### src/rtl/can_tx_pkg.sv
// Shared types and constants for the CAN transmit scheduler.
package can_tx_pkg;

  typedef enum logic [1:0] {
    IDLE   = 2'd0,
    SELECT = 2'd1,
    START  = 2'd2,
    WAIT   = 2'd3
  } tx_state_t;

  localparam int CAN_ID_W = 11;  // standard CAN identifier
  localparam int RETRY_W  = 8;

endpackage

### src/rtl/can_prio_enc.sv
// Minimum-identifier finder; ties resolve to the lowest buffer index.
module can_prio_enc
  import can_tx_pkg::*;
#(
  parameter int NBUF = 4,
  parameter int ID_W = CAN_ID_W
) (
  input  logic [NBUF-1:0]         elig,
  input  logic [NBUF*ID_W-1:0]    buf_id,
  output logic                    valid,
  output logic [$clog2(NBUF)-1:0] idx
);

  localparam int SEL_W = $clog2(NBUF);

  logic [ID_W-1:0] best_id;

  always_comb begin
    valid   = 1'b0;
    idx     = '0;
    best_id = '0;
    for (int i = 0; i < NBUF; i++) begin
      // strict less-than keeps the earlier index on equal identifiers
      if (elig[i] && (!valid || (buf_id[i*ID_W +: ID_W] < best_id))) begin
        valid   = 1'b1;
        idx     = SEL_W'(i);
        best_id = buf_id[i*ID_W +: ID_W];
      end
    end
  end

endmodule

### src/rtl/can_tx_sched.sv
// CAN transmit scheduler: lowest-ID arbitration, start/outcome sequencing, abort.
// Optional retry limit via CAN_TX_RETRY_LIMIT_EN (otherwise unlimited retransmission).
module can_tx_sched
  import can_tx_pkg::*;
#(
  parameter int NBUF      = 4,
  parameter int ID_W      = CAN_ID_W,
  parameter int RETRY_MAX = 8
) (
  input  logic                    clk,
  input  logic                    g_rst,
  input  logic [NBUF-1:0]         buf_req,
  input  logic [NBUF*ID_W-1:0]    buf_id,
  input  logic [NBUF-1:0]         buf_abort,
  input  logic                    fg_ready,
  input  logic                    tx_success,
  input  logic                    tx_arb_lost,
  input  logic                    tx_error,
  output logic                    tx_start,
  output logic [$clog2(NBUF)-1:0] tx_sel,
  output logic                    tx_busy,
  output logic [NBUF-1:0]         tx_done,
  output logic [NBUF-1:0]         tx_abort_ack,
  output logic [NBUF-1:0]         tx_fail
);

  localparam int SEL_W = $clog2(NBUF);

  if (NBUF < 2 || NBUF > 16 || RETRY_MAX < 1) begin : g_bad_param
    $error("can_tx_sched: NBUF must be 2..16 and RETRY_MAX at least 1");
  end

  tx_state_t        state, state_n;
  logic [SEL_W-1:0] sel_q;
  logic [RETRY_W-1:0] retry_cnt, retry_n;
  logic [NBUF-1:0]  abort_pend, abort_pend_n;
  logic [NBUF-1:0]  done_n, ack_n, fail_n;
  logic [NBUF-1:0]  sel_oh, inflight, elig, excl;
  logic             enc_valid;
  logic [SEL_W-1:0] enc_idx;

  assign sel_oh   = NBUF'(1) << sel_q;
  assign inflight = (state == WAIT) ? sel_oh : '0;
  assign tx_sel   = sel_q;
  assign tx_busy  = (state != IDLE);

  // buffers whose completion is being reported this cycle must not be re-picked
  assign elig = buf_req & ~abort_pend & ~excl & ~(tx_done | tx_abort_ack | tx_fail);

  can_prio_enc #(.NBUF(NBUF), .ID_W(ID_W)) u_prio (
    .elig   (elig),
    .buf_id (buf_id),
    .valid  (enc_valid),
    .idx    (enc_idx)
  );

  always_comb begin
    state_n      = state;
    retry_n      = retry_cnt;
    done_n       = '0;
    fail_n       = '0;
    ack_n        = buf_abort & ~inflight;
    // the in-flight buffer keeps its pending abort even if its request drops
    abort_pend_n = (abort_pend | buf_abort) & (buf_req | inflight);
    tx_start     = 1'b0;
    case (state)
      IDLE: if (|elig) state_n = SELECT;
      SELECT: begin
        if (enc_valid) begin
          state_n = START;
          if (enc_idx != sel_q) retry_n = '0;
        end else begin
          state_n = IDLE;
        end
      end
      START: begin
        if (!buf_req[sel_q] || abort_pend[sel_q] || buf_abort[sel_q]) begin
          state_n = IDLE;
        end else if (fg_ready) begin
          tx_start = 1'b1;
          state_n  = WAIT;
        end
      end
      WAIT: begin
        if (tx_success) begin
          done_n  = sel_oh;
          retry_n = '0;
          state_n = IDLE;
        end else if (tx_arb_lost || tx_error) begin
          state_n = IDLE;
          if (abort_pend[sel_q] || buf_abort[sel_q]) begin
            ack_n = ack_n | sel_oh;
`ifdef CAN_TX_RETRY_LIMIT_EN
          end else if (retry_cnt == RETRY_W'(RETRY_MAX - 1)) begin
            fail_n  = sel_oh;
            retry_n = '0;
`endif
          end else if (retry_cnt != '1) begin
            retry_n = retry_cnt + RETRY_W'(1);
          end
        end
      end
      default: state_n = IDLE;
    endcase
    if (|(ack_n & sel_oh)) retry_n = '0;
  end

  always_ff @(posedge clk or posedge g_rst) begin
    if (g_rst) begin
      state        <= IDLE;
      sel_q        <= '0;
      retry_cnt    <= '0;
      abort_pend   <= '0;
      tx_done      <= '0;
      tx_abort_ack <= '0;
    end else begin
      state        <= state_n;
      retry_cnt    <= retry_n;
      abort_pend   <= abort_pend_n;
      tx_done      <= done_n;
      tx_abort_ack <= ack_n;
      if (state == SELECT && enc_valid) sel_q <= enc_idx;
    end
  end

`ifdef CAN_TX_RETRY_LIMIT_EN
  logic [NBUF-1:0] fail_excl;

  always_ff @(posedge clk or posedge g_rst) begin
    if (g_rst) begin
      fail_excl <= '0;
      tx_fail   <= '0;
    end else begin
      fail_excl <= (fail_excl | fail_n) & buf_req;
      tx_fail   <= fail_n;
    end
  end

  assign excl = fail_excl;
`else
  assign excl    = '0;
  assign tx_fail = '0;
`endif

endmodule
### config.mk
export PLATFORM = asap7
export DESIGN_NAME = can_tx_sched
export DESIGN_NICKNAME = d
export VERILOG_FILES = /design/src/rtl/can_tx_pkg.sv /design/src/rtl/can_prio_enc.sv /design/src/rtl/can_tx_sched.sv
export SDC_FILE = /design/constraint.sdc
export NUM_CORES = 1
export LEC_CHECK = 0
export BUFFER_PORTS_ARGS = -buffer_cell BUFx2_ASAP7_75t_R
export CAP_MARGIN = 40
export CORE_ASPECT_RATIO = 1.75
export CORE_MARGIN = 1
export CORE_UTILIZATION = 50
export CORNER = WC
export CTS_CLUSTER_DIAMETER = 15
export CTS_CLUSTER_SIZE = 16
export DETAILED_ROUTE_END_ITERATION = 8
export MAX_ROUTING_LAYER = M5
export PLACE_DENSITY = 0.81
export SLEW_MARGIN = 40
export SYNTH_ARGS = -nofsm -noshare
export SYNTH_HDL_FRONTEND = slang
export SYNTH_SLANG_ARGS = --single-unit
### constraint.sdc
# times in ps, capacitances in fF
create_clock -name clk -period 2280 [get_ports clk]
set_clock_uncertainty 5 [all_clocks]
set_input_delay 114 -clock clk [delete_from_list [all_inputs] [get_ports clk]]
set_output_delay 114 -clock clk [all_outputs]
set_load 0.5 [all_outputs]
==> metrics, run 1 <==
status=completed; Finished Core Util=0.603; DR pass1 iterations=4; vias in the first global route=4086; vias per cell=7.43; Pwr Density=775 mW/mm^2; setup violators final=0; # diodes=0; VDD IR max=0.233 mV; die area=135 um^2; Overflow after GRT=0; YS warnings=1; DPL Wire Length=993 um; TritonCTS buffer count=3; fillcell total=500; wirelength, routed=1170 um; DRT iter0 DRCs=89; Sink Count=16; Netlist cell types=44; Mapped Area=45.6 um^2; setup ws final=1085 ps; clock transition at the registers of the reported paths=29 ps; min cycle time layout=1195 ps; layout cell share with drive strength beyond 1=0.408; sequential share of power=0.227; crit start category=register; DR WL M4=71 um; Sw Ratio=0.429; RePlAce Congestion=0.628; M2 wire length=340 um; # IOs=74; routed length per instance=2.03 um; hold slack final=between 50 and 60 ps; fmax=0.837 GHz; crit share post-route=0.524; number of vias in the routed layout=between 4000 and 5000; Seq/Total Area, Yosys=0.133; CTS resizes=0; R2R setup slack=between 1000 and 1500 ps; r2r worst-path depth=20; Avg Inst Size Synth=0.113 um^2; crit-path max FO=15; Switching Power=around 18 uW; Int Power=23.3 uW; Post-Route Setup TNS=0 ps; nature of the critical path endpoint=register; Logic pwr share=0.652; pins over their slew limit=0; CTS Buffer Depth=2; Synth Register Bits=16; Routed Antenna Nets=0; gr usage total=0.135; first-pass GRT wire length=1860 um; core area=89.2 um^2; row count=46; fraction of registers with async set or reset after synthesis=1.00; Max-slew headroom=0.525; Starting Density=0.511; pre-CTS setup slack=1037 ps; worst skew pair latency=between 70 and 80 ps; largest net degree at the start of global routing=33; Primary FF master, synth=DFFASRHQNx1; worst slew pin tran=152 ps; final non-filler cell total=575; M3 Routed Length=678 um; WS Path Type=reg2reg; CP required=about 2300 ps; area delta synth->final=18.1%; reg-to-reg critical path endpoint=tx_sel[1]; CTS tree=built; Syn Inst Count=just over 400; Max Cap Violations=0; die width=9.22 um; Min-Delay Path Class=in2async; setup repair bufs after CTS=0; placed cells=about 570; Clock Tree Root=BUFx4; Nets=542; Die Ht=roughly 15 um; H-Tree Depth=1; clock network fraction of total power=0.121; Final Hold Viols=0; unrepaired setup endpoints after global routing=no; Hold Buf Count CTS=0; Arr. time, crit path=1238 ps; worst flop-to-flop path startpoint=tx_done[0]; Port Buffers=about 70; detailed-route DRC error count=0; Lkg Pwr=545 nW
-- power groups by stage --
| stage | sequential, mW | combinational (mW) | clock [mW] |
|---|---|---|---|
| floorplan | 0.00756 | 0.0236 | 0 |
| global route | 0.00955 | 0.0283 | 0.00528 |
| detailed placement | 0.00951 | 0.0267 | 0 |
| finish | 0.00946 | 0.0272 | 0.00506 |
| CTS | 0.00939 | 0.0267 | 0.00509 |
| global placement | 0.00948 | 0.0260 | 0 |
-- critical path: stages (launching register included) --
cell and delay [ps]:
DFFASRHQNx1 97, AND4x2 85, BUFx6f 46, BUFx6f 39
AND2x2 43, OAI22x1 27, OR3x1 55, AO21x1 55
BUFx3 47, BUFx3 40, AO21x1 55, AO32x1 67
AOI211x1 53, AND4x2 87, OAI21x1 49, AO211x2 48
OA221x2 55, OR5x1 70, OA211x2 57, AOI211x1 32
OA31x2 48
-- placed cells by master, fill, tap and decap left out, types with 8 or more instances in the layout --
master / instances
AO221x1: 10
BUFx3: 8
OAI21x1: 9
AND2x2: 29
BUFx2: 70
OR4x1: 9
AND3x1: 32
NOR2x1: 11
DFFASRHQNx1: 16
INVx1: 52
AND5x1: 8
AO21x1: 22
OA211x2: 20
OA21x2: 12
TIEHIx1: 16
NAND2x1: 30
MAJx2: 10
OR3x1: 17
-- cell families (layout without fill, tap and decap cells) --
logic type | count (synthesis) | in the layout | synth area share
xor gates and xnor gates | 8 | 8 | 0.0282
and+or+nand+nor | 161 | 161 | 0.331
AOI/OAI and AO/OA | 129 | 129 | 0.384
other | 2 | 20 | 0.00192
buffers and inverters | 77 | 139 | 0.0931
DFF | 16 | 16 | 0.133
adders and majority gates | 10 | 10 | 0.0288
-- synthesized netlist by cell type, drive strengths merged, types with 6 or more instances --
cell,n,share of area
OAI21,9,0.023
INV,55,0.053
AND2,29,0.056
MAJ,10,0.029
NOR2,11,0.021
OA21,12,0.027
BUF,22,0.040
AO32,6,0.015
AND4,9,0.021
OR2,6,0.012
OR3,17,0.033
OA211,20,0.051
XOR2,6,0.021
OR4,9,0.020
DFFASRHQN,16,0.13
NAND2,30,0.058
OR5,6,0.015
AND5,8,0.020
AOI22,6,0.019
AO221,10,0.032
AND3,32,0.061
AO21,22,0.042
-- state kept, by name, indices dropped and copies added, names as in the netlist --
register / count
tx_abort_ack: 4
state: 2
tx_done: 4
abort_pend: 4
tx_sel: 2
-- area by class of cell --
class	instances	area, um^2	share of cell area
multi-input cells	308	35.2	0.653
repair buffers	80	6.09	0.113
flip-flops and latches	16	6.07	0.113
well taps	92	2.68	0.0499
inverters	55	2.45	0.0455
tie cells	20	0.875	0.0163
clock buffers	4	0.481	0.00894
-- worst max-delay path by stage --
| stage | from | slack [ps] | cells past startpoint | end |
|---|---|---|---|---|
| 6_report | tx_done[0] | 1085 | 20 | tx_sel[1] |
| 5_1_grt | tx_done[0] | 1053 | 20 | tx_sel[1] |
| 4_1_cts | tx_done[0] | 1088 | 18 | tx_sel[1] |
| 3_5_place_dp | buf_req[0] | 1037 | 19 | tx_sel[1] |
| 3_3_place_gp | buf_req[0] | 1049 | 17 | tx_sel[1] |
| 2_1_floorplan | buf_req[0] | 1243 | 18 | tx_sel[1] |
-- layer usage --
layer  vias to the layer above  track usage  share of wire
M7                           -            -              0
M6                           0            -              0
M5                           0       0.0459          0.065
M4                          75       0.0108          0.061
M3                         276        0.264           0.58
M2                        2275        0.174           0.29
M1                        1649            -              -
-- metrics by stage --
stage | instance area [um^2] | total power [mW]
finish | 53.8 | 0.0417
global placement | 52.3 | 0.0355
detailed placement | 53.0 | 0.0362
CTS | 53.5 | 0.0412
floorplan | 46.3 | 0.0311
global route | 53.8 | 0.0431
Note: power is estimated with default switching activity, not from simulation.
==> run 2: changes to the inputs <==
Settings changed: ABC_AREA set to 1, PLACE_DENSITY 0.81 to 0.83.
Clock period 2280 ps to 980 ps, I/O delays scaled along.
==> metrics, run 2 <==
M3 Routed Length=661 um (-2.5%); clock network fraction of total power=0.100 (-0.021); Pwr Density=2000 mW/mm^2 (+160%); Avg Inst Size Synth=0.106 um^2 (-6.5%); wirelength, routed=1100 um (-5.7%); Finished Core Util=0.645 (+0.0416); setup violators final=1 (+1); sequential share of power=0.178 (-0.049); CTS Buffer Depth=2 (unchanged); layout cell share with drive strength beyond 1=0.321 (-0.0868); DR WL M4=69 um (-2.8%); Synth area leader=AOI21x1; crit path capture=tx_sel[0]; first-pass GRT wire length=1800 um (-3.1%); status=complete, but fails checks; most frequent cells after synthesis=INVx1 (81), NAND2x1 (73), AOI21x1 (56); TritonCTS buffer count=3 (unchanged); setup ws final=-0.995 ps (-1086 ps); Min-Delay Path Class=in2reg; Starting Density=0.511 (about the same); YS warnings=1 (unchanged); DR pass1 iterations=4 (unchanged); Seq/Total Area, Yosys=0.128 (-0.00472); Arr. time, crit path=1020 ps (-218 ps); Overflow after GRT=0 (unchanged); crit start category=register; row count=47 (+2.2%); fmax=1.02 GHz (+22%); detailed-route DRC error count=0 (unchanged); fin area=59.7 um^2 (+11%); slowest stage cell on the critical path=DFFASRHQNx1; nature of the critical path endpoint=register; clock transition at the registers of the reported paths=29 ps (about the same); worst flop-to-flop path startpoint=tx_abort_ack[0]; r2r worst-path depth=30 (+50%); placed inst area=56.7 um^2 (+7.0%); pins over their slew limit=0 (unchanged); DRT iter0 DRCs=29 (-67%); Die Ht=14.9 um (+1.6%); CP startpoint=tx_abort_ack[0]; Routed Antenna Nets=0 (unchanged); reg-to-reg critical path endpoint=tx_sel[0]; CP required=1019 ps (-1303 ps); vias per cell=6.10 (-18%); Mapped Area=47.2 um^2 (+3.7%); die width=9.35 um (+1.4%); gr usage total=0.127 (-0.00790); core area=92.5 um^2 (+3.7%); VDD IR max=0.721 mV (+210%); # diodes=0 (unchanged); Crit path top cell by count=NAND2x1; Int Power=59.8 uW (+160%); most common cell after layout, fill and taps aside=BUFx2; vias in the first global route=4106 (+0.49%); CTS tree=built; violated checks=setup timing; Regs by FF count=abort_pend: 4 flops, tx_abort_ack: 4 flops, tx_done: 4 flops; Primary FF master, synth=DFFASRHQNx1; routed length per instance=1.65 um (-19%); top cells by area, synth=AOI21x1 (14%), NAND2x1 (14%), DFFASRHQNx1 (13%); die area=139 um^2 (+3.0%); number of vias in the routed layout=4071 (-4.8%); min cycle time layout=981 ps (-214 ps); footprint of the multi-input gates=36.3 um^2 (+3.2%); most common cell in the netlist=INVx1; Yosys top cell area share=0.138 (+0.00515); crit share post-route=1.00 (+0.477); area delta synth->final=26.3%; hold slack final=7.77 ps (-48.5 ps); Max Cap Violations=0 (unchanged); largest net degree at the start of global routing=17 (-48%); Port Buffers=69 (unchanged); fraction of registers with async set or reset after synthesis=1.00 (unchanged); worst slew pin tran=110 ps (-42.0 ps); Synth Register Bits=16 (unchanged); WS Path Type=reg2reg; DPL Wire Length=955 um (-3.8%); unrepaired setup endpoints after global routing=yes; Logic pwr share=0.722 (+0.070); Sink Count=16 (unchanged); Lkg Pwr=614 nW (+13%); R2R setup slack=-1 ps (-1086 ps); Worst path max stage delay=108 ps (+11 ps); Clock Tree Root=BUFx4; Final Hold Viols=0 (unchanged); H-Tree Depth=1 (unchanged); Storage cell area=6.07 um^2 (unchanged); crit-path max FO=7 (-8); Sw Ratio=0.493 (+0.0637); Switching Power=58.7 uW (+230%); Max-slew headroom=0.656 (+0.131); commonest cells after routing, fill and taps aside=BUFx2 (96), INVx1 (78), NAND2x1 (69); Syn Inst Count=447 (+11%); M2 wire length=317 um (-6.8%); Nets=632 (+17%); RePlAce Congestion=0.638 (+1.6%); Netlist cell types=30 (-32%); Post-Route Setup TNS=-0.995 ps (-0.995 ps); worst skew pair latency=73 ps (about the same); # IOs=74 (unchanged); fillcell total=500 (unchanged)
-- run 2: changes by cell type after synthesis, moves of 25 or more --
cell,previous run,this run
INVx1,53,81
NAND3x1,3,28
NOR2x1,11,46
NAND2x1,30,73
AND3x1,32,7
OAI21x1,9,39
AOI21x1,5,56
-- run 2: repair_timing --
item                                    4_1_cts  5_1_grt
endpoints found under the hold margin        16        1
setup buffers                                 6       10
pin swaps                                     2       25
gates resized for setup                       1       16
endpoints found under the setup margin        2        2
cloned                                        1        1
hold buffers                                  1        1
-- run 2: power by group through the flow --
stage | combinational [mW] | clock (mW) | sequential [mW]
after floorplan | 0.0644 | 0 | 0.0207
after global placement | 0.0792 | 0 | 0.0213
after detailed placement | 0.0808 | 0 | 0.0214
after CTS | 0.0824 | 0.0119 | 0.0211
after global routing | 0.0901 | 0.0126 | 0.0215
final | 0.0860 | 0.0119 | 0.0212
-- run 2: how the worst min path moves through the flow --
| stage | start | cells after the start | slack (ps) | endpoint |
|---|---|---|---|---|
| after floorplan | tx_success | 1 | 53 | tx_done[1] |
| after global routing | buf_abort[0] | 2 | 6 | tx_abort_ack[0] |
| after global placement | buf_abort[1] | 2 | 84 | tx_abort_ack[1] |
| after detailed placement | g_rst | 2 | 77 | tx_abort_ack[2] |
| final | buf_abort[0] | 2 | 8 | tx_abort_ack[0] |
| after CTS | buf_abort[1] | 2 | 1 | tx_abort_ack[1] |
-- run 2: layer usage --
metal	up-vias	GRT usage	part of all wire
M7	-	-	0
M6	0	-	0
M5	0	0.0292	0.045
M4	58	0.0147	0.063
M3	222	0.249	0.60
M2	2126	0.168	0.29
M1	1665	-	-
-- run 2: stage by stage --
| stage | power, mW | setup WS [ps] | instances |
|---|---|---|---|
| 3_5_place_dp | 0.102 | -23.2 | 643 |
| 6_report | 0.119 | -0.995 | 667 |
| 3_3_place_gp | 0.100 | -5.02 | 640 |
| 4_1_cts | 0.115 | 0.949 | 655 |
| 2_1_floorplan | 0.0851 | -29.6 | 465 |
| 5_1_grt | 0.124 | -40.1 | 667 |
-- run 2: critical path: cells and delay by family (launching register included) --
| family | cells | cell delay (ps) |
|---|---|---|
| flip-flops | 1 | 108 |
| buffers and inverters | 3 | 99 |
| AO/OA/AOI/OAI | 10 | 224 |
| AND/OR/NAND/NOR | 17 | 509 |
-- run 2: final cells by class --
class                           instances  area share
Multi-Input combinational cell        329       0.608
Timing Repair Buffer                  116       0.154
Sequential cell                        16       0.102
Inverter                               88      0.0670
Tap cell                               94      0.0459
Tie cell                               20      0.0147
Clock buffer                            4     0.00806
-- run 2: logic make-up (layout without fill, tap and decap cells) --
group / Yosys count / in the layout / share of synthesized area
adder cells (fa/ha/maj): 7 / 7 / 0.0194
other: 2 / 20 / 0.00185
AO/OA/AOI/OAI: 129 / 129 / 0.312
AND/OR/NAND/NOR: 188 / 189 / 0.412
XOR/XNOR: 4 / 4 / 0.0136
flip-flops: 16 / 16 / 0.128
buffers and inverters: 101 / 208 / 0.112
==> run 3: changes to the inputs <==
Settings changed: CELL_PAD_IN_SITES_DETAIL_PLACEMENT set to 0, CELL_PAD_IN_SITES_GLOBAL_PLACEMENT set to 2, CORE_UTILIZATION 50 to 31, PLACE_DENSITY 0.83 to 0.85, SLEW_MARGIN 40 to unset.
Clock period 980 ps to 820 ps, I/O delays scaled along.
==> metrics, run 3 (synthesis results as in run 2) <==
HP Start=buf_req[3]; R2R setup slack=-152 ps (-151 ps); vias in the first global route=4272 (+4.0%); detailed-route DRC error count=0 (unchanged); CTS Buffer Depth=2 (unchanged); violated checks=setup timing; Finished Core Util=0.428 (-0.217); gr usage total=0.0931 (-0.0342); first-pass GRT wire length=1940 um (+7.6%); DR pass1 iterations=4 (unchanged); fillcell total=826 (+65%); Nets=684 (+8.2%); vias per cell=5.58 (-8.6%); final non-filler cell total=745 (+12%); number of vias in the routed layout=4157 (+2.1%); crit start category=register; most common cell after layout, fill and taps aside=BUFx2; placed cells=724 (+13%); unrepaired setup endpoints after global routing=yes; routed length per instance=1.55 um (-5.8%); WS Path Type=reg2reg; RePlAce Congestion=0.577 (-9.5%); Final Hold Viols=0 (unchanged); worst flop-to-flop path startpoint=tx_done[0]; wirelength, routed=1160 um (+5.2%); Regs by FF count=abort_pend: 4 flops, tx_abort_ack: 4 flops, tx_done: 4 flops; CP required=858 ps (-161 ps); clock transition at the registers of the reported paths=30 ps (about the same); Overflow after GRT=0 (unchanged); CTS tree=built; layout cell share with drive strength beyond 1=0.371 (+0.0501); DRT iter0 DRCs=52 (+79%); Routed Antenna Nets=0 (unchanged); die width=11.3 um (+21%); commonest cells after routing, fill and taps aside=BUFx2 (145), INVx1 (81), NAND2x1 (71); area delta synth->final=36.3%; DPL Wire Length=1050 um (+10%); pins over their slew limit=0 (unchanged); Clock Tree Root=BUFx4; VDD IR max=0.814 mV (+13%); # diodes=0 (unchanged); Max Cap Violations=0 (unchanged); Die Ht=18.3 um (+23%); status=complete, but fails checks; Pwr Density=2260 mW/mm^2 (+13%); reg-to-reg critical path endpoint=tx_sel[1]; min cycle time layout=972 ps (-9.34 ps); Max-slew headroom=0.293 (-0.363); Arr. time, crit path=1010 ps (-10 ps); Min-Delay Path Class=in2reg; Starting Density=0.314 (-0.197); fmax=1.03 GHz (+0.96%); row count=60 (+28%); Sink Count=16 (unchanged); core area=150 um^2 (+63%); slowest stage cell on the critical path=DFFASRHQNx1; Port Buffers=69 (unchanged); setup ws final=-152 ps (-151 ps); die area=208 um^2 (+50%); crit share post-route=1.18 (+0.184); Worst path max stage delay=109 ps (about the same); largest net degree at the start of global routing=17 (unchanged); H-Tree Depth=1 (unchanged); setup violators final=2 (+1); worst hold endpoint=abort_pend[3]; nature of the critical path endpoint=register; Crit path top cell by count=AOI21x1; crit-path max FO=8 (+1); worst skew pair latency=73 ps (about the same); # IOs=74 (unchanged); worst slew pin tran=226 ps (+116 ps); TritonCTS buffer count=3 (unchanged); Lkg Pwr=682 nW (+11%); hold depth=2 (unchanged); Pwr Total=145 uW (+22%); r2r worst-path depth=29 (-3.3%)
-- run 3: cell type report --
cell class	count	area [um^2]	area share
inverter	88	3.95	0.0614
clock buffer	4	0.481	0.00747
timing repair buffer	169	13.2	0.205
tap	120	3.50	0.0544
tie	20	0.875	0.0136
sequential	16	6.07	0.0942
multi-input combinational	328	36.3	0.564
-- run 3: metrics by stage --
stage          setup TNS, ps  hold WS, ps  cell area [um^2]  setup WS, ps
4_1_cts                 -303        0.382              63.7          -152
2_1_floorplan           -379         44.8              48.0          -190
3_3_place_gp            -315         76.1              61.7          -158
6_report                -303         2.98              64.4          -152
5_1_grt                 -403        0.566              64.4          -202
3_5_place_dp            -361         75.3              61.7          -181
-- run 3: routing by layer --
| layer | global-route usage | routed length [um] | part of all wire | vias to the layer above |
|---|---|---|---|---|
| M6 | - | 0 | 0 | 0 |
| M1 | - | - | - | 1767 |
| M5 | 0.0157 | 33 | 0.029 | 0 |
| M7 | - | 0 | 0 | - |
| M4 | 0.0105 | 60 | 0.052 | 36 |
| M3 | 0.177 | 694 | 0.60 | 157 |
| M2 | 0.135 | 368 | 0.32 | 2197 |
-- run 3: worst max path at each step --
stage / slack, ps / to / from
2_1_floorplan: -190 / tx_sel[0] / tx_done[0]
3_3_place_gp: -158 / tx_sel[0] / tx_done[0]
3_5_place_dp: -181 / tx_sel[1] / tx_done[0]
4_1_cts: -152 / tx_sel[1] / tx_abort_ack[0]
5_1_grt: -202 / tx_sel[1] / tx_done[0]
6_report: -152 / tx_sel[1] / tx_done[0]
-- run 3: what timing repair did --
item | 4_1_cts | 5_1_grt
setup buffers | 8 | 4
hold buffers | 4 | 1
endpoints found under the setup margin | 2 | 2
endpoints found under the hold margin | 5 | 1
pin swaps | 12 | 8
gates resized for setup | 11 | 3
-- run 3: critical path: cells and delay by family, from the launching register on --
| kind | cells | cell delay (ps) |
|---|---|---|
| flops | 1 | 109 |
| buf+inv | 3 | 122 |
| compound gates | 11 | 267 |
| simple gates | 15 | 432 |
-- run 3: report_power, final --
part	internal, mW	leakage (nW)	switching (mW)
logic	0.0462	638	0.0593
registers	0.0201	36.0	0.00508
clock network	0.00835	8.25	0.00577
